This design was run with modified .lib files in place of the original ASAP7 PDK's. Gate delays, capacitances and power were changed (see the excerpt below), so these are not the results of the original ASAP7. The PDK's .lef, .gds and wire RC files are unchanged.

[src/rtl/mem_pkg.sv]
// Shared types and helpers for the MEM-stage data-memory access unit.
package mem_pkg;

    localparam int unsigned LANES = 4;

    typedef enum logic [1:0] {
        MEM_BYTE = 2'b00,
        MEM_HALF = 2'b01,
        MEM_WORD = 2'b10
    } mem_size_e;

    typedef enum logic [1:0] {
        IDLE = 2'b00,
        REQ  = 2'b01,
        DONE = 2'b10
    } mem_state_e;

    // The raw size field encodes word as both 2'b10 and 2'b11.
    function automatic mem_size_e decode_size(logic [1:0] size);
        mem_size_e res;
        case (size)
            2'b00:   res = MEM_BYTE;
            2'b01:   res = MEM_HALF;
            default: res = MEM_WORD;
        endcase
        return res;
    endfunction

    function automatic logic [LANES-1:0] byte_en(mem_size_e size, logic [1:0] addr_lo);
        logic [LANES-1:0] res;
        case (size)
            MEM_BYTE: res = 4'b0001 << addr_lo;
            MEM_HALF: res = 4'b0011 << {addr_lo[1], 1'b0};
            default:  res = 4'b1111;
        endcase
        return res;
    endfunction

    function automatic logic [31:0] lane_replicate(mem_size_e size, logic [31:0] data);
        logic [31:0] res;
        case (size)
            MEM_BYTE: res = {4{data[7:0]}};
            MEM_HALF: res = {2{data[15:0]}};
            default:  res = data;
        endcase
        return res;
    endfunction

    function automatic logic misaligned(mem_size_e size, logic [1:0] addr_lo);
        logic res;
        case (size)
            MEM_BYTE: res = 1'b0;
            MEM_HALF: res = addr_lo[0];
            default:  res = |addr_lo;
        endcase
        return res;
    endfunction

endpackage

[src/rtl/mem_load_align.sv]
// Load-data alignment: selects the addressed lane(s) of the read word and sign/zero-extends.
module mem_load_align
    import mem_pkg::*;
(
    input  logic [31:0] rdata,
    input  logic [1:0]  addr_lo,
    input  logic [1:0]  size,
    input  logic        is_unsigned,
    output logic [31:0] load_data
);

    logic [1:0]  lane;
    logic [31:0] shifted;
    logic        sx;

    // Low address bits that do not belong to the access size are ignored.
    always_comb begin
        lane      = 2'b00;
        shifted   = '0;
        load_data = '0;
        sx        = ~is_unsigned;
        case (decode_size(size))
            MEM_BYTE: lane = addr_lo;
            MEM_HALF: lane = {addr_lo[1], 1'b0};
            default:  lane = 2'b00;
        endcase
        shifted = rdata >> {lane, 3'b000};
        case (decode_size(size))
            MEM_BYTE: load_data = {{24{sx & shifted[7]}}, shifted[7:0]};
            MEM_HALF: load_data = {{16{sx & shifted[15]}}, shifted[15:0]};
            default:  load_data = shifted;
        endcase
    end

endmodule

[src/rtl/mem_access_stage.sv]
// MEM-stage data-memory access unit: req/ready handshake, pipeline stall, aligned load data.
// Optional misaligned-access trap enabled by defining MEM_MISALIGN_TRAP_EN.
module mem_access_stage
    import mem_pkg::*;
#(
    parameter int unsigned DATA_W  = 32,
    parameter int unsigned ADDR_W  = 32,
    parameter int unsigned TIMEOUT = 16
) (
    input  logic              clk,
    input  logic              rst,
    input  logic              in_valid,
    input  logic              mem_read,
    input  logic              mem_write,
    input  logic [1:0]        size,
    input  logic              load_unsigned,
    input  logic [ADDR_W-1:0] addr,
    input  logic [DATA_W-1:0] store_data,
    output logic              dmem_req,
    output logic              dmem_we,
    output logic [ADDR_W-1:0] dmem_addr,
    output logic [DATA_W-1:0] dmem_wdata,
    output logic [3:0]        dmem_be,
    input  logic              dmem_ready,
    input  logic [DATA_W-1:0] dmem_rdata,
    output logic [DATA_W-1:0] load_data,
    output logic              data_valid,
    output logic              stall,
    output logic              bus_err,
    output logic              misalign_err
);

    localparam logic [1:0] S_IDLE = 2'(IDLE);
    localparam logic [1:0] S_REQ  = 2'(REQ);
    localparam logic [1:0] S_DONE = 2'(DONE);

    localparam int unsigned CNT_W    = (TIMEOUT > 1) ? $clog2(TIMEOUT) : 1;
    localparam bit          TO_EN    = (TIMEOUT != 0);
    localparam logic [CNT_W-1:0] CNT_LAST = CNT_W'((TIMEOUT > 0) ? TIMEOUT - 1 : 0);

    logic [1:0]        state, state_nxt;
    logic [CNT_W-1:0]  cnt, cnt_nxt;
    logic [DATA_W-1:0] load_nxt;
    logic              bus_flag, bus_nxt;
    logic              capture;
    logic              launch;
    logic              mis_in;
    mem_size_e         in_size;

    logic [ADDR_W-1:0] req_addr;
    logic [1:0]        req_lo;
    logic              req_we;
    mem_size_e         req_size;
    logic              req_uns;
    logic [3:0]        req_be;
    logic [DATA_W-1:0] req_wdata;
    logic [DATA_W-1:0] aligned;

    assign in_size = decode_size(size);
    assign launch  = in_valid & (mem_read | mem_write);

`ifdef MEM_MISALIGN_TRAP_EN
    logic mis_flag;

    assign mis_in = misaligned(in_size, addr[1:0]);

    always_ff @(posedge clk) begin
        if (rst) begin
            mis_flag <= 1'b0;
        end else if (capture) begin
            mis_flag <= mis_in;
        end
    end

    assign misalign_err = data_valid & mis_flag;
`else
    assign mis_in       = 1'b0;
    assign misalign_err = 1'b0;
`endif

    mem_load_align u_align (
        .rdata       (dmem_rdata),
        .addr_lo     (req_lo),
        .size        (req_size),
        .is_unsigned (req_uns),
        .load_data   (aligned)
    );

    // Next-state and completion data; ready on the last timeout cycle still completes cleanly.
    always_comb begin
        state_nxt = state;
        cnt_nxt   = cnt;
        load_nxt  = load_data;
        bus_nxt   = bus_flag;
        capture   = 1'b0;
        case (state)
            S_IDLE: begin
                if (launch) begin
                    capture = 1'b1;
                    cnt_nxt = '0;
                    bus_nxt = 1'b0;
                    if (mis_in) begin
                        load_nxt  = '0;
                        state_nxt = S_DONE;
                    end else begin
                        state_nxt = S_REQ;
                    end
                end
            end
            S_REQ: begin
                if (dmem_ready) begin
                    load_nxt  = req_we ? '0 : aligned;
                    state_nxt = S_DONE;
                end else if (TO_EN && (cnt == CNT_LAST)) begin
                    load_nxt  = '0;
                    bus_nxt   = 1'b1;
                    state_nxt = S_DONE;
                end else begin
                    cnt_nxt = cnt + 1'b1;
                end
            end
            S_DONE:  state_nxt = S_IDLE;
            default: state_nxt = S_IDLE;
        endcase
    end

    always_ff @(posedge clk) begin
        if (rst) begin
            state     <= S_IDLE;
            cnt       <= '0;
            load_data <= '0;
            bus_flag  <= 1'b0;
        end else begin
            state     <= state_nxt;
            cnt       <= cnt_nxt;
            load_data <= load_nxt;
            bus_flag  <= bus_nxt;
        end
    end

    // Request fields are frozen at launch and held for the whole handshake.
    always_ff @(posedge clk) begin
        if (rst) begin
            req_addr  <= '0;
            req_lo    <= 2'b00;
            req_we    <= 1'b0;
            req_size  <= MEM_BYTE;
            req_uns   <= 1'b0;
            req_be    <= 4'b0000;
            req_wdata <= '0;
        end else if (capture) begin
            req_addr  <= {addr[ADDR_W-1:2], 2'b00};
            req_lo    <= addr[1:0];
            req_we    <= mem_write;
            req_size  <= in_size;
            req_uns   <= load_unsigned;
            req_be    <= byte_en(in_size, addr[1:0]);
            req_wdata <= lane_replicate(in_size, store_data);
        end
    end

    assign dmem_req   = (state == S_REQ);
    assign dmem_we    = dmem_req & req_we;
    assign dmem_addr  = req_addr;
    assign dmem_wdata = req_wdata;
    assign dmem_be    = req_be;
    assign data_valid = (state == S_DONE);
    assign bus_err    = data_valid & bus_flag;
    assign stall      = ((state == S_IDLE) & launch) | (state == S_REQ);

endmodule

[config.mk]
export PLATFORM = asap7
export DESIGN_NAME = mem_access_stage
export DESIGN_NICKNAME = d
export VERILOG_FILES = /design/src/rtl/mem_pkg.sv /design/src/rtl/mem_load_align.sv /design/src/rtl/mem_access_stage.sv
export SDC_FILE = /design/constraint.sdc
export NUM_CORES = 1
export LEC_CHECK = 0
export BC_NLDM_LIB_FILES = /design/modified/asap7sc7p5t_AO_RVT_FF_nldm_211120.lib /design/modified/asap7sc7p5t_INVBUF_RVT_FF_nldm_220122.lib /design/modified/asap7sc7p5t_OA_RVT_FF_nldm_211120.lib /design/modified/asap7sc7p5t_SIMPLE_RVT_FF_nldm_211120.lib /design/modified/asap7sc7p5t_SEQ_RVT_FF_nldm_220123.lib
export BUFFER_PORTS_ARGS = -buffer_cell BUFx2_ASAP7_75t_R
export CAP_MARGIN = 20
export CORE_MARGIN = 1.2
export CORE_UTILIZATION = 45
export CORNER = BC
export DETAILED_ROUTE_END_ITERATION = 8
export PLACE_DENSITY = 0.72
export SLEW_MARGIN = 5
export SYNTH_ARGS = -nofsm -noshare
export SYNTH_HDL_FRONTEND = slang
export SYNTH_SLANG_ARGS = --single-unit
[constraint.sdc]
# times in ps, capacitances in fF
create_clock -name clk -period 243 [get_ports clk]
set_clock_uncertainty 5 [all_clocks]
set_input_delay 48.6 -clock clk [delete_from_list [all_inputs] [get_ports clk]]
set_output_delay 48.6 -clock clk [all_outputs]
set_load 5 [all_outputs]
[asap7_excerpts/config.mk]
# From asap7/config.mk (excerpt)
# A value set with ?= is a default, which the design's own settings replace.
export DONT_USE_CELLS          = *x1p*_ASAP7* *xp*_ASAP7*
export DONT_USE_CELLS          += SDF* ICG*
export IO_PLACER_H             ?= M4
export IO_PLACER_V             ?= M5
export PLACE_DENSITY ?= 0.60
export MIN_ROUTING_LAYER       ?= M2
export MIN_CLK_ROUTING_LAYER   ?= M4
export MAX_ROUTING_LAYER       ?= M7
[asap7_excerpts/tech.lef]
# From asap7/lef/asap7_tech_1x_201209.lef (excerpt)
LAYER M1
  TYPE ROUTING ;
  DIRECTION VERTICAL ;
  PITCH 0.036 ;
  WIDTH 0.018 ;
END M1
LAYER M2
  TYPE ROUTING ;
  DIRECTION HORIZONTAL ;
  WIDTH 0.018 ;
  PITCH 0.045 0.036 ;
END M2
LAYER M3
  TYPE ROUTING ;
  DIRECTION VERTICAL ;
  PITCH 0.036 ;
  WIDTH 0.018 ;
END M3
LAYER M4
  TYPE ROUTING ;
  DIRECTION HORIZONTAL ;
  PITCH 0.048 ;
  WIDTH 0.024 ;
END M4
LAYER M5
  TYPE ROUTING ;
  DIRECTION VERTICAL ;
  PITCH 0.048 ;
  WIDTH 0.024 ;
END M5
LAYER M6
  TYPE ROUTING ;
  DIRECTION HORIZONTAL ;
  PITCH 0.064 ;
  WIDTH 0.032 ;
END M6
LAYER M7
  TYPE ROUTING ;
  DIRECTION VERTICAL ;
  PITCH 0.064 ;
  WIDTH 0.032 ;
  TYPE ROUTING ;
  DIRECTION VERTICAL ;
END M7
# From asap7/lef/asap7sc7p5t_28_R_1x_220121a.lef (excerpt)
SITE asap7sc7p5t
  CLASS CORE ;
  SIZE 0.054 BY 0.270 ;
END asap7sc7p5t
[asap7_excerpts/setRC.tcl]
# From asap7/setRC.tcl (excerpt)
# Resistance in kohm and capacitance in fF, per um of wire. Final timing uses extracted values instead.
set_layer_rc -layer M2 -resistance 4.62311E-02 -capacitance 1.84542E-01
set_layer_rc -layer M3 -resistance 3.63251E-02 -capacitance 1.53955E-01
set_layer_rc -layer M4 -resistance 2.03083E-02 -capacitance 1.89434E-01
set_layer_rc -layer M5 -resistance 1.93005E-02 -capacitance 1.71593E-01
set_layer_rc -layer M6 -resistance 1.18619E-02 -capacitance 1.76146E-01
set_layer_rc -layer M7 -resistance 1.25311E-02 -capacitance 1.47030E-01
set_wire_rc -signal -resistance 3.23151E-02 -capacitance 1.73323E-01
set_wire_rc -clock -resistance 5.13971E-02 -capacitance 1.44549E-01
[asap7_excerpts/modified/cells.lib]
/* modified .lib: these are not the original PDK's values */
/* An excerpt, not the whole library; the values are the modified ones that the flow read. Cells:
   for some kinds of gate, the type with the most total area after synthesis of run 1. It also
   covers part of the worst setup path after layout of run 1. Some of that path's arcs have their
   delay table, with only the index points near the path's slews and loads. Of an arc's conditions,
   only those that set its delay on the path are kept. The other tables are samples, cut to their
   first index points. Units and nominal conditions, the same in each file, are given once.
   Everything else is left out. */
/* /design/modified/asap7sc7p5t_AO_RVT_FF_nldm_211120.lib (modified) */
library (asap7sc7p5t_AO_RVT_FF_nldm_211120) {
  delay_model : table_lookup;
  capacitive_load_unit (1,ff);
  leakage_power_unit : "1pW";
  time_unit : "1ps";
  voltage_unit : "1V";
  nom_voltage : 0.77;
  lu_table_template (delay_template_7x7_x1) {
    variable_1 : input_net_transition;
    variable_2 : total_output_net_capacitance;
  }
  cell (AO21x1_ASAP7_75t_R) {
    area : 0.08748;
    leakage_power () {
      value : 70.533;
    }
    pin (Y) {
      direction : output;
      function : "(A1 * A2) + (B)";
      max_capacitance : 46.08;
    }
    pin (A1) {
      direction : input;
      capacitance : 0.589008;
    }
    pin (A2) {
      direction : input;
      capacitance : 0.602464;
    }
    pin (B) {
      direction : input;
      capacitance : 0.60274;
    }
  }
  cell (AO22x2_ASAP7_75t_R) {
    area : 0.1458;
    pin (Y) {
      direction : output;
      function : "(A1 * A2) + (B1 * B2)";
      max_capacitance : 92.16;
      timing () {
        related_pin : "B1";
        timing_sense : positive_unate;
        timing_type : combinational;
        when : "(!A1 * A2 * B2)";
        cell_fall (delay_template_7x7_x1) {
          index_1 ("5, 10");
          index_2 ("1.44, 2.88, 5.76");
          values ( \
            "17.5209, 19.8685, 23.7361", \
            "18.8374, 21.1847, 25.0631" \
          );
        }
      }
    }
    pin (A1) {
      direction : input;
      capacitance : 0.544069;
    }
    pin (A2) {
      direction : input;
      capacitance : 0.591321;
    }
    pin (B1) {
      direction : input;
      capacitance : 0.578912;
    }
    pin (B2) {
      direction : input;
      capacitance : 0.616328;
    }
  }
}
/* /design/modified/asap7sc7p5t_INVBUF_RVT_FF_nldm_220122.lib (modified) */
library (asap7sc7p5t_INVBUF_RVT_FF_nldm_211120) {
  lu_table_template (delay_template_7x7_x1) {
    variable_1 : input_net_transition;
    variable_2 : total_output_net_capacitance;
  }
  power_lut_template (power_template_7x7_x1) {
    variable_1 : input_transition_time;
    variable_2 : total_output_net_capacitance;
  }
  cell (BUFx2_ASAP7_75t_R) {
    area : 0.0729;
    leakage_power () {
      value : 60.885;
    }
    pin (Y) {
      direction : output;
      function : "A";
      max_capacitance : 92.16;
      timing () {
        related_pin : "A";
        timing_sense : positive_unate;
        timing_type : combinational;
        cell_rise (delay_template_7x7_x1) {
          index_1 ("5, 10");
          index_2 ("1.44, 2.88, 5.76");
          values ( \
            "9.11143, 10.7535, 13.6653", \
            "10.2062, 11.8441, 14.7577" \
          );
        }
      }
      internal_power () {
        related_pin : "A";
        rise_power (power_template_7x7_x1) {
          index_1 ("5, 10, 20");
          index_2 ("1.44, 2.88");
          values ( \
            "0.250091, 0.261504", \
            "0.242605, 0.252543", \
            "0.236249, 0.243192" \
          );
        }
      }
    }
    pin (A) {
      direction : input;
      capacitance : 0.438552;
    }
  }
  cell (INVx1_ASAP7_75t_R) {
    area : 0.04374;
    leakage_power () {
      value : 23.4837;
    }
    pin (Y) {
      direction : output;
      function : "!A";
      max_capacitance : 46.08;
      timing () {
        related_pin : "A";
        timing_sense : negative_unate;
        timing_type : combinational;
        cell_rise (delay_template_7x7_x1) {
          index_1 ("5, 10");
          index_2 ("0.72, 1.44, 2.88");
          values ( \
            "5.92027, 8.17137, 12.5794", \
            "7.60503, 10.0883, 14.4764" \
          );
        }
      }
    }
    pin (A) {
      direction : input;
      capacitance : 0.64953;
    }
  }
}
/* /design/modified/asap7sc7p5t_OA_RVT_FF_nldm_211120.lib (modified) */
library (asap7sc7p5t_OA_RVT_FF_nldm_211120) {
  lu_table_template (delay_template_7x7_x1) {
    variable_1 : input_net_transition;
    variable_2 : total_output_net_capacitance;
  }
  power_lut_template (power_template_7x7_x1) {
    variable_1 : input_transition_time;
    variable_2 : total_output_net_capacitance;
  }
  cell (OA211x2_ASAP7_75t_R) {
    area : 0.11664;
    leakage_power () {
      value : 65.922;
    }
    pin (Y) {
      direction : output;
      function : "(A1 * B * C) + (A2 * B * C)";
      max_capacitance : 92.16;
      timing () {
        related_pin : "A1";
        timing_sense : positive_unate;
        timing_type : combinational;
        cell_fall (delay_template_7x7_x1) {
          index_1 ("20, 40");
          index_2 ("1.44, 2.88");
          values ( \
            "19.153, 21.2386", \
            "22.223, 24.3489" \
          );
        }
      }
      internal_power () {
        related_pin : "C";
        when : "(!A1 * A2 * B)";
        rise_power (power_template_7x7_x1) {
          index_1 ("5, 10");
          index_2 ("1.44, 2.88, 5.76");
          values ( \
            "0.372481, 0.382219, 0.397206", \
            "0.369027, 0.378435, 0.393552" \
          );
        }
      }
    }
    pin (A1) {
      direction : input;
      capacitance : 0.459991;
    }
    pin (A2) {
      direction : input;
      capacitance : 0.484856;
    }
    pin (B) {
      direction : input;
      capacitance : 0.371464;
    }
    pin (C) {
      direction : input;
      capacitance : 0.380172;
    }
  }
}
/* /design/modified/asap7sc7p5t_SIMPLE_RVT_FF_nldm_211120.lib (modified) */
library (asap7sc7p5t_SIMPLE_RVT_FF_nldm_250407) {
  lu_table_template (delay_template_7x7) {
    variable_1 : input_net_transition;
    variable_2 : total_output_net_capacitance;
  }
  cell (AND3x1_ASAP7_75t_R) {
    area : 0.08748;
    cell_leakage_power : 54.81;
    leakage_power () {
      value : 54.81;
    }
    pin (Y) {
      direction : output;
      function : "(A * B * C)";
      max_capacitance : 46.08;
    }
    pin (A) {
      direction : input;
      capacitance : 0.503058;
    }
    pin (B) {
      direction : input;
      capacitance : 0.471584;
    }
    pin (C) {
      direction : input;
      capacitance : 0.496971;
    }
  }
  cell (AND4x1_ASAP7_75t_R) {
    area : 0.10206;
    pin (Y) {
      direction : output;
      function : "(A * B * C * D)";
      max_capacitance : 46.08;
      timing () {
        related_pin : "D";
        timing_sense : positive_unate;
        timing_type : combinational;
        cell_fall (delay_template_7x7) {
          index_1 ("20, 40");
          index_2 ("0.72, 1.44");
          values ( \
            "20.5417, 23.0131", \
            "25.8625, 28.4364" \
          );
        }
      }
    }
    pin (A) {
      direction : input;
      capacitance : 0.506344;
    }
    pin (B) {
      direction : input;
      capacitance : 0.472671;
    }
    pin (C) {
      direction : input;
      capacitance : 0.471325;
    }
    pin (D) {
      direction : input;
      capacitance : 0.485143;
    }
  }
  cell (NAND2x1_ASAP7_75t_R) {
    area : 0.08748;
    cell_leakage_power : 43.0835;
    leakage_power () {
      value : 43.0835;
    }
    pin (Y) {
      direction : output;
      function : "(!A) + (!B)";
      max_capacitance : 46.08;
    }
    pin (A) {
      direction : input;
      capacitance : 1.12214;
    }
    pin (B) {
      direction : input;
      capacitance : 1.12377;
    }
  }
  cell (NAND2x2_ASAP7_75t_R) {
    area : 0.1458;
    pin (Y) {
      direction : output;
      function : "(!A) + (!B)";
      max_capacitance : 92.16;
      timing () {
        related_pin : "A";
        timing_sense : negative_unate;
        timing_type : combinational;
        cell_rise (delay_template_7x7) {
          index_1 ("20, 40");
          index_2 ("5.76, 11.52, 23.04");
          values ( \
            "20.2683, 28.6362, 45.2022", \
            "26.8534, 36.1984, 52.7904" \
          );
        }
      }
    }
    pin (A) {
      direction : input;
      capacitance : 2.18305;
    }
    pin (B) {
      direction : input;
      capacitance : 2.31063;
    }
  }
  cell (NOR2x1_ASAP7_75t_R) {
    area : 0.08748;
    cell_leakage_power : 30.7348;
    leakage_power () {
      value : 30.7348;
    }
    pin (Y) {
      direction : output;
      function : "(!A * !B)";
      max_capacitance : 46.08;
    }
    pin (A) {
      direction : input;
      capacitance : 1.01318;
    }
    pin (B) {
      direction : input;
      capacitance : 1.0269;
    }
  }
  cell (NOR2x2_ASAP7_75t_R) {
    area : 0.1458;
    pin (Y) {
      direction : output;
      function : "(!A * !B)";
      max_capacitance : 92.16;
      timing () {
        related_pin : "B";
        timing_sense : negative_unate;
        timing_type : combinational;
        cell_fall (delay_template_7x7) {
          index_1 ("20, 40");
          index_2 ("2.88, 5.76, 11.52");
          values ( \
            "10.7443, 14.6445, 21.0915", \
            "13.6246, 18.7236, 26.7129" \
          );
        }
      }
    }
    pin (A) {
      direction : input;
      capacitance : 1.96073;
    }
    pin (B) {
      direction : input;
      capacitance : 2.07072;
    }
  }
  cell (OR2x2_ASAP7_75t_R) {
    area : 0.08748;
    cell_leakage_power : 103.595;
    leakage_power () {
      value : 103.595;
    }
    pin (Y) {
      direction : output;
      function : "(A) + (B)";
      max_capacitance : 92.16;
      timing () {
        related_pin : "A";
        timing_sense : positive_unate;
        timing_type : combinational;
        cell_rise (delay_template_7x7) {
          index_1 ("5, 10");
          index_2 ("1.44, 2.88");
          values ( \
            "11.7126, 13.644", \
            "12.9924, 14.9188" \
          );
        }
      }
    }
    pin (A) {
      direction : input;
      capacitance : 0.453554;
    }
    pin (B) {
      direction : input;
      capacitance : 0.451913;
    }
  }
  cell (TIELOx1_ASAP7_75t_R) {
    area : 0.04374;
    cell_leakage_power : 1.36621;
    leakage_power () {
      value : 1.36621;
    }
    pin (L) {
      direction : output;
      function : "0";
    }
  }
}
/* /design/modified/asap7sc7p5t_SEQ_RVT_FF_nldm_220123.lib (modified) */
library (asap7sc7p5t_SEQ_RVT_FF_nldm_220123) {
  lu_table_template (delay_template_7x7) {
    variable_1 : input_net_transition;
    variable_2 : total_output_net_capacitance;
  }
  power_lut_template (passive_power_template_7x1) {
    variable_1 : input_transition_time;
  }
  cell (DFFHQNx1_ASAP7_75t_R) {
    area : 0.2916;
    leakage_power () {
      value : 144.67;
    }
    pin (QN) {
      direction : output;
      function : "IQN";
      max_capacitance : 46.08;
      timing () {
        related_pin : "CLK";
        timing_sense : non_unate;
        timing_type : rising_edge;
        cell_fall (delay_template_7x7) {
          index_1 ("10, 20");
          index_2 ("2.88, 5.76");
          values ( \
            "53.8687, 64.9425", \
            "57.2561, 68.3335" \
          );
        }
      }
    }
    pin (CLK) {
      direction : input;
      capacitance : 0.50113;
      internal_power () {
        when : "(!D * !QN)";
        fall_power (passive_power_template_7x1) {
          index_1 ("5, 10, 20");
          values ( \
            "1.146, 1.13675, 1.12852" \
          );
        }
      }
    }
    pin (D) {
      direction : input;
      capacitance : 0.596496;
    }
    ff (IQN,IQNN) {
      clocked_on : "CLK";
      next_state : "!D";
    }
  }
}
# results with the modified .lib
-- Word-level counts from Yosys, hierarchy flattened
Index checks and enable logic that the tools add are counted.
- bits in registers: 111
- bits of input ports: 105
- output and inout port bits: 106
- word-level logic and storage cells: 70
- reduce and logical (&&, ||, !) cells: 11
- add/sub/neg operators: 1
- equality and inequality tests: 12
- bitwise gates (word level): 9
- muxes and demuxes: 23
- shift operators: 3
- operators by type and width (operator ; count):
    32-bit case mux with 2 select lines ; 2
    32-bit 2-to-1 mux ; 3
    32-bit by 5-bit right shift with 32-bit output ; 1
    2-bit case mux with 2 select lines ; 4
    4-bit case mux with 2 select lines ; 2
    4-bit 2-to-1 mux ; 3
    2-bit by 1-bit equality test with 1-bit output (second input constant) ; 5
    2-bit logical NOT ; 5
    4-bit AND reduction ; 2
    1-bit bitwise AND ; 6
    2-bit 2-to-1 mux ; 3
    2-bit != test (second input constant) ; 3
    1-bit 2-to-1 mux ; 5
    4-bit by 1-bit adder with 4-bit output (second input constant) ; 1
    4-bit equality test (second input constant) ; 1
    2-bit AND reduction ; 2
    2-bit nonzero test ; 2
    1-bit by 2-bit << shifter with 4-bit output (first input constant) ; 1
    2-bit by 2-bit << shifter with 4-bit output (first input constant) ; 1
    3-bit by 1-bit != test with 1-bit output (second input constant) ; 1
    2-bit equality test (second input constant) ; 1
    2-bit by 1-bit != test with 1-bit output (second input constant) ; 1
    1-bit OR ; 2
    1-bit case mux with 2 select lines ; 1
    1-bit inverter ; 1

-- Logic depth before layout (Yosys ltp)
Gate-level depths: netlist of run 1.
- depth after elaboration: 9
- gate-level depth with buffers: 10
- gate-level depth less buffers: 6

-- Cells and area by module
A second synthesis of run 1 with hierarchy kept.
- cell total of the unflattened synthesis: 676
- area total of the unflattened synthesis: 84.812 µm²
- by module, submodules not included (module ; area an instance (µm²) ; cells an instance ; times used ; sequential area each (µm²)):
    mem_access_stage ; 73.250 ; 576 ; 1 ; 32.368
    mem_load_align ; 11.562 ; 100 ; 1 ; 0.000

-- Least setup slack after synthesis of run 1
OpenSTA, ideal clock, no wires.
- path type: reg2reg
- start: register req_size[0]
- end: register load_data[21]
- cell stages (with the launch flop): 9
- setup slack: 38.6 ps
- library setup time: 18.3 ps
- clock period less this slack: 204.4 ps
- required time: 219.7 ps
- arrival: 181.1 ps
- buffers on the path: 2
- path through: DFFHQNx1 NAND2x2 NOR2x2 AND4x1 AO22x2 AO21x2 BUFx6f OA211x2 BUFx6f
- cells in the longest elaborated chain, start to end: 9
- elaborated cells between the ends (all ways): 12
- classes of those cells: eq/ne (2); shift (1); mux (5); bitwise (2); reduce/logical (2)
- ends and longest elaborated chain (item ; line ; RTL):
    from (decl) ; mem_access_stage.sv:53 ; mem_size_e req_size;
    from (signal assigned) ; mem_access_stage.sv:155 ; req_size <= in_size;
    2-bit by 1-bit equality test with 1-bit output or 2-bit logical NOT (tied branches) ; mem_pkg.sv:21 ; case (size)
    2-bit case mux with 2 select lines * ; mem_pkg.sv:21 ;
    2-bit by 1-bit equality test with 1-bit output or 2-bit logical NOT (tied branches) ; mem_load_align.sv:22, mem_load_align.sv:28 ;
    2-bit case mux with 2 select lines ; mem_load_align.sv:22 ; case (decode_size(size))
    32-bit by 5-bit right shift with 32-bit output ; mem_load_align.sv:27 ; shifted = rdata >> {lane, 3'b000};
    1-bit bitwise AND, on equally long branches ; mem_load_align.sv:30, mem_load_align.sv:29 ;
    32-bit case mux with 2 select lines * ; mem_load_align.sv:28 ; case (decode_size(size))
    32-bit 2-to-1 mux * ; mem_access_stage.sv:112 ; load_nxt = req_we ? '0 : aligned;
    32-bit 2-to-1 mux * ; mem_access_stage.sv:111 ; if (dmem_ready) begin
    to (signal assigned) ; mem_access_stage.sv:136 ; load_data <= load_nxt;
    to (decl) ; mem_access_stage.sv:26 ; output logic [DATA_W-1:0] load_data,
Mark *: on every way between the ends. The rest lies on a longest branch, timed or not.
A chain may end at the register's enable or synchronous reset.

-- Final worst setup path of run 1
- start: register req_size[0]
- end: register load_data[28]
The elaborated chain is that of the path after synthesis.

-- Use of the excerpt's cells after synthesis of run 1
- cells by type (library cell ; count ; total area (µm²)):
    DFFHQNx1 ; 111 ; 32.368
    OA211x2 ; 84 ; 9.798
    BUFx2 ; 103 ; 7.509
    INVx1 ; 116 ; 5.074
    OR2x2 ; 46 ; 4.024
    AO21x1 ; 43 ; 3.762
    NOR2x1 ; 34 ; 2.974
    NAND2x1 ; 31 ; 2.712
    AND3x1 ; 22 ; 1.925
    NAND2x2 ; 3 ; 0.437
    AND4x1 ; 2 ; 0.204
    AO22x2 ; 1 ; 0.146
    NOR2x2 ; 1 ; 0.146
    TIELOx1 ; 1 ; 0.044
    types not in the excerpt (16) ; 137 ; 15.367
    total ; 735 ; 86.489

-- Worst setup path after layout of run 1, arc by arc
With extracted wires. A load is pins plus wire; the timer also models wire resistance, so a delay can differ from the table's value at that load.
- path type: reg2reg
- clock arrival at the launching flip-flop: 33.1 ps
- arc by arc (library cell ; pins ; edge in and out ; wire delay to the input (ps) ; input transition (ps) ; load (fF) ; arc delay (ps) ; output arrival (ps)):
    DFFHQNx1 ; CLK -> QN ; rise -> fall ; 0.0 ; 16.4 ; 4.08 ; 60.6 ; 93.7
    NAND2x2 ; A -> Y ; fall -> rise ; 0.3 ; 39.4 ; 5.86 ; 26.6 ; 120.6
    NOR2x2 ; B -> Y ; rise -> fall ; 0.6 ; 31.4 ; 4.56 ; 14.9 ; 136.0
    AND4x1 ; D -> Y ; fall -> fall ; 0.1 ; 22.5 ; 0.67 ; 21.0 ; 157.1
    AO22x2 ; B1 -> Y ; fall -> fall ; 0.1 ; 8.2 ; 5.54 ; 23.9 ; 181.0
    AO21x2 ; B -> Y ; fall -> fall ; 0.3 ; 18.0 ; 10.83 ; 29.2 ; 210.5
    OA211x2 ; A1 -> Y ; fall -> fall ; 4.5 ; 34.8 ; 0.76 ; 20.4 ; 235.5
- arrival: 235.5 ps
- required time: 270.6 ps
- setup slack: 35.1 ps

# results with the modified .lib
==> metrics, run 1 <==
Die Area 264.5 um^2; WP data arrival 236 ps; clk sinks 111; vias 6481; # hold bufs at CTS 0; DR WL M4 256 um; HPWL after detailed placement 1.480 mm; Die Width 16.26 um; Root Driver BUFx4; Syn-to-layout area delta 14.21%; first-pass GRT wire length 3.028 mm; clock latency on the worst-skew pair 34 ps; postcts setup bufs 0; setup TNS 0 ps; # diodes 0; cell count after synthesis 735; gr ovfl total 0; PD cells 21600 mW/mm^2; Detailed Route Iter0 Violations 138; worst slew pin tran 79.59 ps; Setup CP Type flop to flop; CP endpoint kind flop; status complete, no violations; chip height 16.26 um; clk slew on worst S/H paths 18 ps; cell area after synthesis 86.49 um^2; vias in the first global route 5992; cts bufs inserted 9; R2R cell count 6; total wire length 1.952 mm; Setup Viol. Count Final 0; XOR/XNOR Fraction of Synth Area 0%; DP Cell Count 942; top achievable clock speed 4809 MHz; GPL Wtd Cong 0.5639; Port-buffer cells 207; register area share after synthesis 37.42%; wl on M2 746 um; crit path from req_size[0]$_SDFFE_PP0P_; Final Non-Filler Cells 958; synth unique cells 30; WP data required 271 ps; initial core utilization 46.53%; HP Start mem_write; Hold Path Depth 2; Core Region 185.9 um^2; Async SR Flop Fraction 0%; TritonRoute pass-1 iters 3; flop-to-flop setup slack 35 ps; Adder-Cell Fraction of Synth Area 0%; Longest Clk Path Bufs 2; post-route clock period utilization 85.57%; share of cells above drive strength 1 49.30%; Compound-Gate Fraction of Synth Area 26.23%; final hold violation count 0; ys flop type DFFHQNx1; PostCTS Resize Cnt 0; worst hold endpoint req_we$_SDFFE_PP0P_; worst-path fanout max 16; startpoint types flop; I/O pin cnt 211; maxcap violations 0; Fillers 1049; H-tree depth 3; main combinational cell family by area after synthesis compound AO/OA/AOI/OAI gates; largest net degree at the start of global routing 69; number of vias per cell 6.765; register area 32.37 um^2; routed wire length per instance 2.038 um; Hold WC Path Type input pin to flop; Period minus WS final 207.9 ps; relative max-transition margin 75.13%; worst vdd ir 0.005201 V; M3 routed WL 823 um; CTS tree built; drt drc 0; Lkg Pwr 0.05053 uW; GRT Total Usage 8.856%; Worst R2R Start req_size[0]$_SDFFE_PP0P_; Post-DRT Antenna Nets 0; reg-to-reg critical path endpoint load_data[28]$_SDFFE_PP0P_; NumNets Final 958; Synth Area per Inst 0.1177 um^2; final slew viol count 0; num rows 50; multi-input gate area in the final layout 39.13 um^2; unrepaired setup endpoints after global routing no; Simple-Gate Fraction of Synth Area 18.85%; synth warn 1; flip-flop and latch count after synthesis 111
==> worst max-delay path: stages, from the launching register on <==
cell,delay [ps]
DFFHQNx1,61
NAND2x2,27
NOR2x2,15
AND4x1,21
AO22x2,24
AO21x2,29
OA211x2,20
==> cell type report <==
| type | count | share of cell area [%] |
|---|---|---|
| clock buffer | 10 | 1.018 |
| clock inverter | 6 | 1.033 |
| inverter | 119 | 5.343 |
| multi-input combinational | 383 | 39.62 |
| sequential | 111 | 32.77 |
| tap | 100 | 2.952 |
| tie | 3 | 0.1328 |
| timing repair buffer | 226 | 17.14 |
==> worst max path at each step <==
stage / end / cells after the start / slack (ps)
finish: load_data[28]$_SDFFE_PP0P_ / 6 / 35
global route: load_data[24]$_SDFFE_PP0P_ / 6 / 28
CTS: load_data[29]$_SDFFE_PP0P_ / 6 / 37
detailed placement: load_data[17]$_SDFFE_PP0P_ / 6 / 34
global placement: load_data[19]$_SDFFE_PP0P_ / 7 / 37
floorplan: load_data[21]$_SDFFE_PP0P_ / 8 / 39
==> routing by layer <==
layer,vias up,GRT usage [%],part of all wire (%)
M7,-,0,0
M6,0,0,0
M5,0,3.376,6.5
M4,119,4.700,13
M3,471,15.59,42
M2,3289,20.04,38
M1,2602,-,-
==> cell usage after synthesis (17+ instances only) <==
cell type / count / share of area, %
AO21x1: 43 / 4.3
OA211x2: 84 / 11
NAND2x1: 31 / 3.1
OR2x2: 46 / 4.7
BUFx2: 103 / 8.7
AND2x2: 17 / 1.7
AO32x1: 18 / 2.4
NOR2x1: 34 / 3.4
OA21x2: 23 / 2.7
OR3x1: 22 / 2.2
AND3x1: 22 / 2.2
DFFHQNx1: 111 / 37
INVx1: 116 / 5.9
==> layout by cell type (no fill, tap or decap), drive strengths merged <==
cell type,count
DFFHQN,111
TIELO,3
AND3,22
AND4,2
OA211,84
AOI21,1
AO21,44
OA21,23
AO22,17
BUF,236
OR2,46
OR3,22
AOI211,10
NAND3,1
NOR2,35
AO32,18
CKINVDC,2
AND2,17
INV,123
OR4,3
NAND2,34
OAI21,4
==> through the flow <==
stage	total power [uW]	setup WS [ps]	util (%)	area, um^2	hold slack (ps)
CTS	2143	37.07	53.14	98.78	15.65
detailed placement	1784	33.61	52.05	96.75	40.87
global route	2179	28.48	53.14	98.78	14.23
finish	2134	35.07	53.14	98.78	16.24
floorplan	1699	38.56	-	86.58	38.71
global placement	1783	37.21	52.05	96.75	41.36
==> registers in the layout, indices dropped and copies added, names as in the netlist <==
name,count
dmem_wdata,32
req_uns,1
cnt,4
state,2
req_size,2
dmem_addr,30
dmem_be,4
load_data,32
req_we,1
req_lo,2
bus_flag,1
==> cells by family after synthesis <==
family | after synthesis
buf+inv | 240
simple gates | 182
other cells | 1
flops | 111
compound gates | 201
==> power by group <==
group | internal (uW) | switching, uW | leakage (uW)
clock network | 145 | 245 | 0.000903
registers | 1190 | 20.1 | 0.0173
logic | 281 | 255 | 0.0323
total | 1610 | 520 | 0.0505
(Power assumes the default switching activity.)
==> run 2: changes to the inputs <==
--- a/config.mk
+++ b/config.mk
@@ -8,7 +8,7 @@
 export BC_NLDM_LIB_FILES = /design/modified/asap7sc7p5t_AO_RVT_FF_nldm_211120.lib /design/modified/asap7sc7p5t_INVBUF_RVT_FF_nldm_220122.lib /design/modified/asap7sc7p5t_OA_RVT_FF_nldm_211120.lib /design/modified/asap7sc7p5t_SIMPLE_RVT_FF_nldm_211120.lib /design/modified/asap7sc7p5t_SEQ_RVT_FF_nldm_220123.lib
 export BUFFER_PORTS_ARGS = -buffer_cell BUFx2_ASAP7_75t_R
 export CAP_MARGIN = 20
-export CORE_MARGIN = 1.2
+export CORE_MARGIN = 2
 export CORE_UTILIZATION = 45
 export CORNER = BC
 export DETAILED_ROUTE_END_ITERATION = 8
# results with the modified .lib
==> run 2 against run 1 <==
Compared with the run above:
- wire length rose by 8.6%
- clock power fell by 3%
- critical endpoint is now load_data[0]$_SDFFE_PP0P_
- core utilization is 0.14 points lower
==> metrics, run 2 (synthesized netlist as in run 1, its figures left out) <==
Core Region 185.9 um^2; Longest Clk Path Bufs 2; Final Non-Filler Cells 956; TritonRoute pass-1 iters 4; # diodes 0; startpoint types flop; largest net degree at the start of global routing 70; initial core utilization 46.53%; reg-to-reg critical path endpoint load_data[0]$_SDFFE_PP0P_; clk slew on worst S/H paths 17 ps; wl on M2 741 um; postcts setup bufs 0; cts bufs inserted 9; Port-buffer cells 207; HPWL after detailed placement 1.645 mm; worst slew pin tran 88.99 ps; R2R cell count 6; CP Capture Point load_data[0]$_SDFFE_PP0P_; # hold bufs at CTS 0; PD cells 21520 mW/mm^2; relative max-transition margin 72.19%; num rows 50; Worst R2R Start cnt[0]$_SDFFE_PP0P_; number of vias per cell 6.755; PostCTS Resize Cnt 0; Fillers 1057; Detailed Route Iter0 Violations 163; first-pass GRT wire length 3.168 mm; share of cells above drive strength 1 49.18%; Hold WC Path Type input pin to flop; NumNets Final 956; Lkg Pwr 0.05030 uW; Worst Slack Setup Final 21.13 ps; Period minus WS final 221.9 ps; routed wire length per instance 2.218 um; Root Driver BUFx4; Setup CP Type flop to flop; maxcap violations 0; final hold violation count 0; CP endpoint kind flop; worst vdd ir 0.004812 V; status complete, no violations; M3 routed WL 876 um; WP data arrival 250 ps; Post-DRT Antenna Nets 0; clock latency on the worst-skew pair 34 ps; Die Width 17.86 um; GPL Wtd Cong 0.5904; Die Area 319.1 um^2; worst hold margin 17.79 ps; Util after Layout 53.00%; GRT Total Usage 7.743%; drt drc 0; Setup Viol. Count Final 0; clk sinks 111; crit path from cnt[0]$_SDFFE_PP0P_; Setup WS pre-CTS 28.96 ps; gr ovfl total 0; unrepaired setup endpoints after global routing no; top achievable clock speed 4507 MHz; flop-to-flop setup slack 21 ps; chip height 17.86 um; setup TNS 0 ps; post-route clock period utilization 91.30%; commonest non-fill, non-tap cell in the layout BUFx2; DP Cell Count 940; WP data required 271 ps; Syn-to-layout area delta 13.91%; most frequent cells in the layout BUFx2 (207), INVx1 (116), DFFHQNx1 (111); DR WL M4 327 um; CTS tree built; vias in the first global route 5874; I/O pin cnt 211; worst-path fanout max 37; total wire length 2.120 mm; final slew viol count 0; register area 32.37 um^2; H-tree depth 3; vias 6458; multi-input gate area in the final layout 39.13 um^2
run 2: cell types whose count changed in the layout (fill, tap and decap cells not counted), sizes merged:
cell / delta
BUF: -2
run 2: worst min path at each step:
stage,end,from,cells after the start
floorplan,cnt[3]$_SDFFE_PP0P_,cnt[3]$_SDFFE_PP0P_,1
global placement,dmem_be[1]$_SDFFE_PP0P_,dmem_be[1]$_SDFFE_PP0P_,1
finish,req_uns$_SDFFE_PP0P_,load_unsigned,2
global route,req_uns$_SDFFE_PP0P_,load_unsigned,2
detailed placement,dmem_wdata[20]$_SDFFE_PP0P_,dmem_wdata[20]$_SDFFE_PP0P_,1
CTS,req_uns$_SDFFE_PP0P_,load_unsigned,2
run 2: per-stage QoR:
step           area [um^2]  power (uW)
5_1_grt              98.52        2170
4_1_cts              98.52        2130
6_report             98.52        2120
2_1_floorplan        86.58        1699
3_3_place_gp         96.52        1782
3_5_place_dp         96.52        1783
run 2: final cells by class:
cell class / count / area share (%)
clock buffers: 10 / 1.080
tie cells: 3 / 0.1332
inverters: 119 / 5.357
multi-input cells: 383 / 39.72
flip-flops and latches: 111 / 32.85
well taps: 100 / 2.960
repair buffers: 224 / 16.95
clock inverters: 6 / 0.9472
run 2: where the power goes:
| group | internal [uW] | total, uW | leakage [uW] | switching [uW] |
|---|---|---|---|---|
| registers | 1190 | 1210 | 0.0173 | 20.6 |
| logic | 279 | 534 | 0.0321 | 255 |
| clock network | 142 | 377 | 0.000839 | 234 |
| total | 1610 | 2120 | 0.0503 | 510 |
run 2: routing by layer:
layer / vias up / GRT usage [%] / share of wire [%]
M4: 138 / 5.734 / 15
M1: 2598 / - / -
M2: 3283 / 15.37 / 35
M7: - / 0 / 0
M3: 439 / 13.36 / 41
M5: 0 / 4.100 / 8.2
M6: 0 / 0 / 0
run 2: critical path: stages, from the launching register on:
cell,delay (ps)
DFFHQNx1,61
OR3x1,23
OR4x1,29
OA21x2,20
BUFx3,17
AO32x1,31
AND2x2,17
==> run 3: changes to the inputs <==
--- a/config.mk
+++ b/config.mk
@@ -8,6 +8,7 @@
 export BC_NLDM_LIB_FILES = /design/modified/asap7sc7p5t_AO_RVT_FF_nldm_211120.lib /design/modified/asap7sc7p5t_INVBUF_RVT_FF_nldm_220122.lib /design/modified/asap7sc7p5t_OA_RVT_FF_nldm_211120.lib /design/modified/asap7sc7p5t_SIMPLE_RVT_FF_nldm_211120.lib /design/modified/asap7sc7p5t_SEQ_RVT_FF_nldm_220123.lib
 export BUFFER_PORTS_ARGS = -buffer_cell BUFx2_ASAP7_75t_R
 export CAP_MARGIN = 20
+export CORE_ASPECT_RATIO = 0.5
 export CORE_MARGIN = 2
 export CORE_UTILIZATION = 45
 export CORNER = BC
# results with the modified .lib
==> run 3 against run 2 <==
Compared with the run above:
- core utilization barely moved
- die area rose by 2.1%
- sequential power barely moved
- first-iteration DRC count rose by 28%
- non-clock buffer count did not move
- wire length rose by 0.90%
==> metrics, run 3 (synthesized netlist as in run 1, its figures left out) <==
status complete, no violations; number of vias per cell 7.204; WP buf/inv 1; Port-buffer cells 207; HP Start load_unsigned; Hold Path Depth 2; Syn-to-layout area delta 13.15%; unrepaired setup endpoints after global routing no; worst slew pin tran 65.85 ps; Core Region 184.7 um^2; Lkg Pwr 0.05078 uW; commonest non-fill, non-tap cell in the layout BUFx2; Hold WC Path Type input pin to flop; first-pass GRT wire length 3.267 mm; chip height 13.80 um; R2R cell count 6; clk sinks 111; initial core utilization 46.82%; GRT Total Usage 7.754%; Post-DRT Antenna Nets 0; relative max-transition margin 79.42%; maxcap violations 0; post-layout power 2228 uW; Period minus WS final 219.8 ps; startpoint types flop; vias 6671; PostCTS Resize Cnt 0; WP data arrival 247 ps; final hold violation count 0; vias in the first global route 5905; Fillers 978; crit-path leading delay family simple AND/OR/NAND/NOR gates; # hold bufs at CTS 0; Die Area 325.8 um^2; TritonRoute pass-1 iters 4; flop-to-flop setup slack 23 ps; Root Driver BUFx4; setup TNS 0 ps; final instance area 97.86 um^2; Die Width 23.61 um; CP endpoint kind flop; routed wire length per instance 2.310 um; post-route clock period utilization 90.44%; Setup CP Type flop to flop; clk slew on worst S/H paths 17 ps; postcts setup bufs 0; clock latency on the worst-skew pair 34 ps; worst-path fanout max 39; largest net degree at the start of global routing 49; Slowest Stage Delay on Critical Path 61 ps; Longest Clk Path Bufs 2; # diodes 0; cts bufs inserted 9; wl on M2 757 um; HPWL after detailed placement 1.660 mm; PD cells 22770 mW/mm^2; total wire length 2.139 mm; NumNets Final 956; Setup Viol. Count Final 0; CTS tree built; most frequent cells in the layout BUFx2 (207), INVx1 (116), DFFHQNx1 (111); GPL Wtd Cong 0.5694; worst hold endpoint req_uns$_SDFFE_PP0P_; num rows 35; WP data required 271 ps; DR WL M4 267 um; reg-to-reg critical path endpoint load_data[6]$_SDFFE_PP0P_; M3 routed WL 934 um; H-tree depth 3; CP Cell Sequence OR3x1, OR4x1, OA21x2, BUFx3, AO32x1, AND2x2; Detailed Route Iter0 Violations 208; share of cells above drive strength 1 49.18%; worst vdd ir 0.006332 V; slowest stage cell, crit path DFFHQNx1; Worst R2R Start cnt[0]$_SDFFE_PP0P_; final slew viol count 0; drt drc 0; gr ovfl total 0; top achievable clock speed 4550 MHz; I/O pin cnt 211; Area after DPL 95.59 um^2
-- run 3: changes by cell type in the layout (fill, tap and decap cells not counted) --
cell,delta
BUFx24,+2
BUFx3,+2
BUFx6f,-1
CKINVDCx5p33,-1
CKINVDCx6p67,-1
INVx2,-2
INVx5,+1
-- run 3: cell type report --
cell class	instances	area, um^2	area share (%)
clock inverter	3	0.2479	0.2533
tie	3	0.1312	0.1341
sequential	111	32.37	33.08
multi-input combinational	383	39.13	39.99
timing repair buffer	224	16.64	17.00
clock buffer	13	2.027	2.071
inverter	119	5.278	5.393
tap	70	2.041	2.086
-- run 3: power breakdown --
| group | switching (uW) | leakage (uW) | internal, uW |
|---|---|---|---|
| sequential | 21.4 | 0.0173 | 1190 |
| combinational | 254 | 0.0321 | 278 |
| clock | 228 | 0.00138 | 258 |
-- run 3: per-layer routing --
metal	vias up	part of all wire, %	GRT usage, %
M2	3418	35	16.59
M4	168	12	3.976
M6	0	0	0
M3	487	44	13.79
M7	-	0	0
M5	0	8.4	3.998
M1	2598	-	-
-- run 3: worst max path at each step --
stage                             start                    endpoint  slack, ps  cells past startpoint
6_report            cnt[0]$_SDFFE_PP0P_   load_data[6]$_SDFFE_PP0P_         23                      6
5_1_grt             cnt[0]$_SDFFE_PP0P_   load_data[6]$_SDFFE_PP0P_         23                      6
4_1_cts        req_size[1]$_SDFFE_PP0P_  load_data[29]$_SDFFE_PP0P_         31                      6
3_5_place_dp   req_size[1]$_SDFFE_PP0P_  load_data[17]$_SDFFE_PP0P_         26                      6
3_3_place_gp   req_size[1]$_SDFFE_PP0P_  load_data[18]$_SDFFE_PP0P_         31                      6
2_1_floorplan  req_size[0]$_SDFFE_PP0P_  load_data[21]$_SDFFE_PP0P_         39                      8
-- run 3: per-stage QoR --
step           utilization [%]  std cells  worst slack, ps  hold slack [ps]
2_1_floorplan                -        737            38.56            38.71
3_3_place_gp             51.74        910            31.11            41.17
3_5_place_dp             51.74        910            25.72            40.85
4_1_cts                  52.98        926            31.45            15.50
5_1_grt                  52.98        926            22.71            13.48
6_report                 52.98        926            23.22            16.45
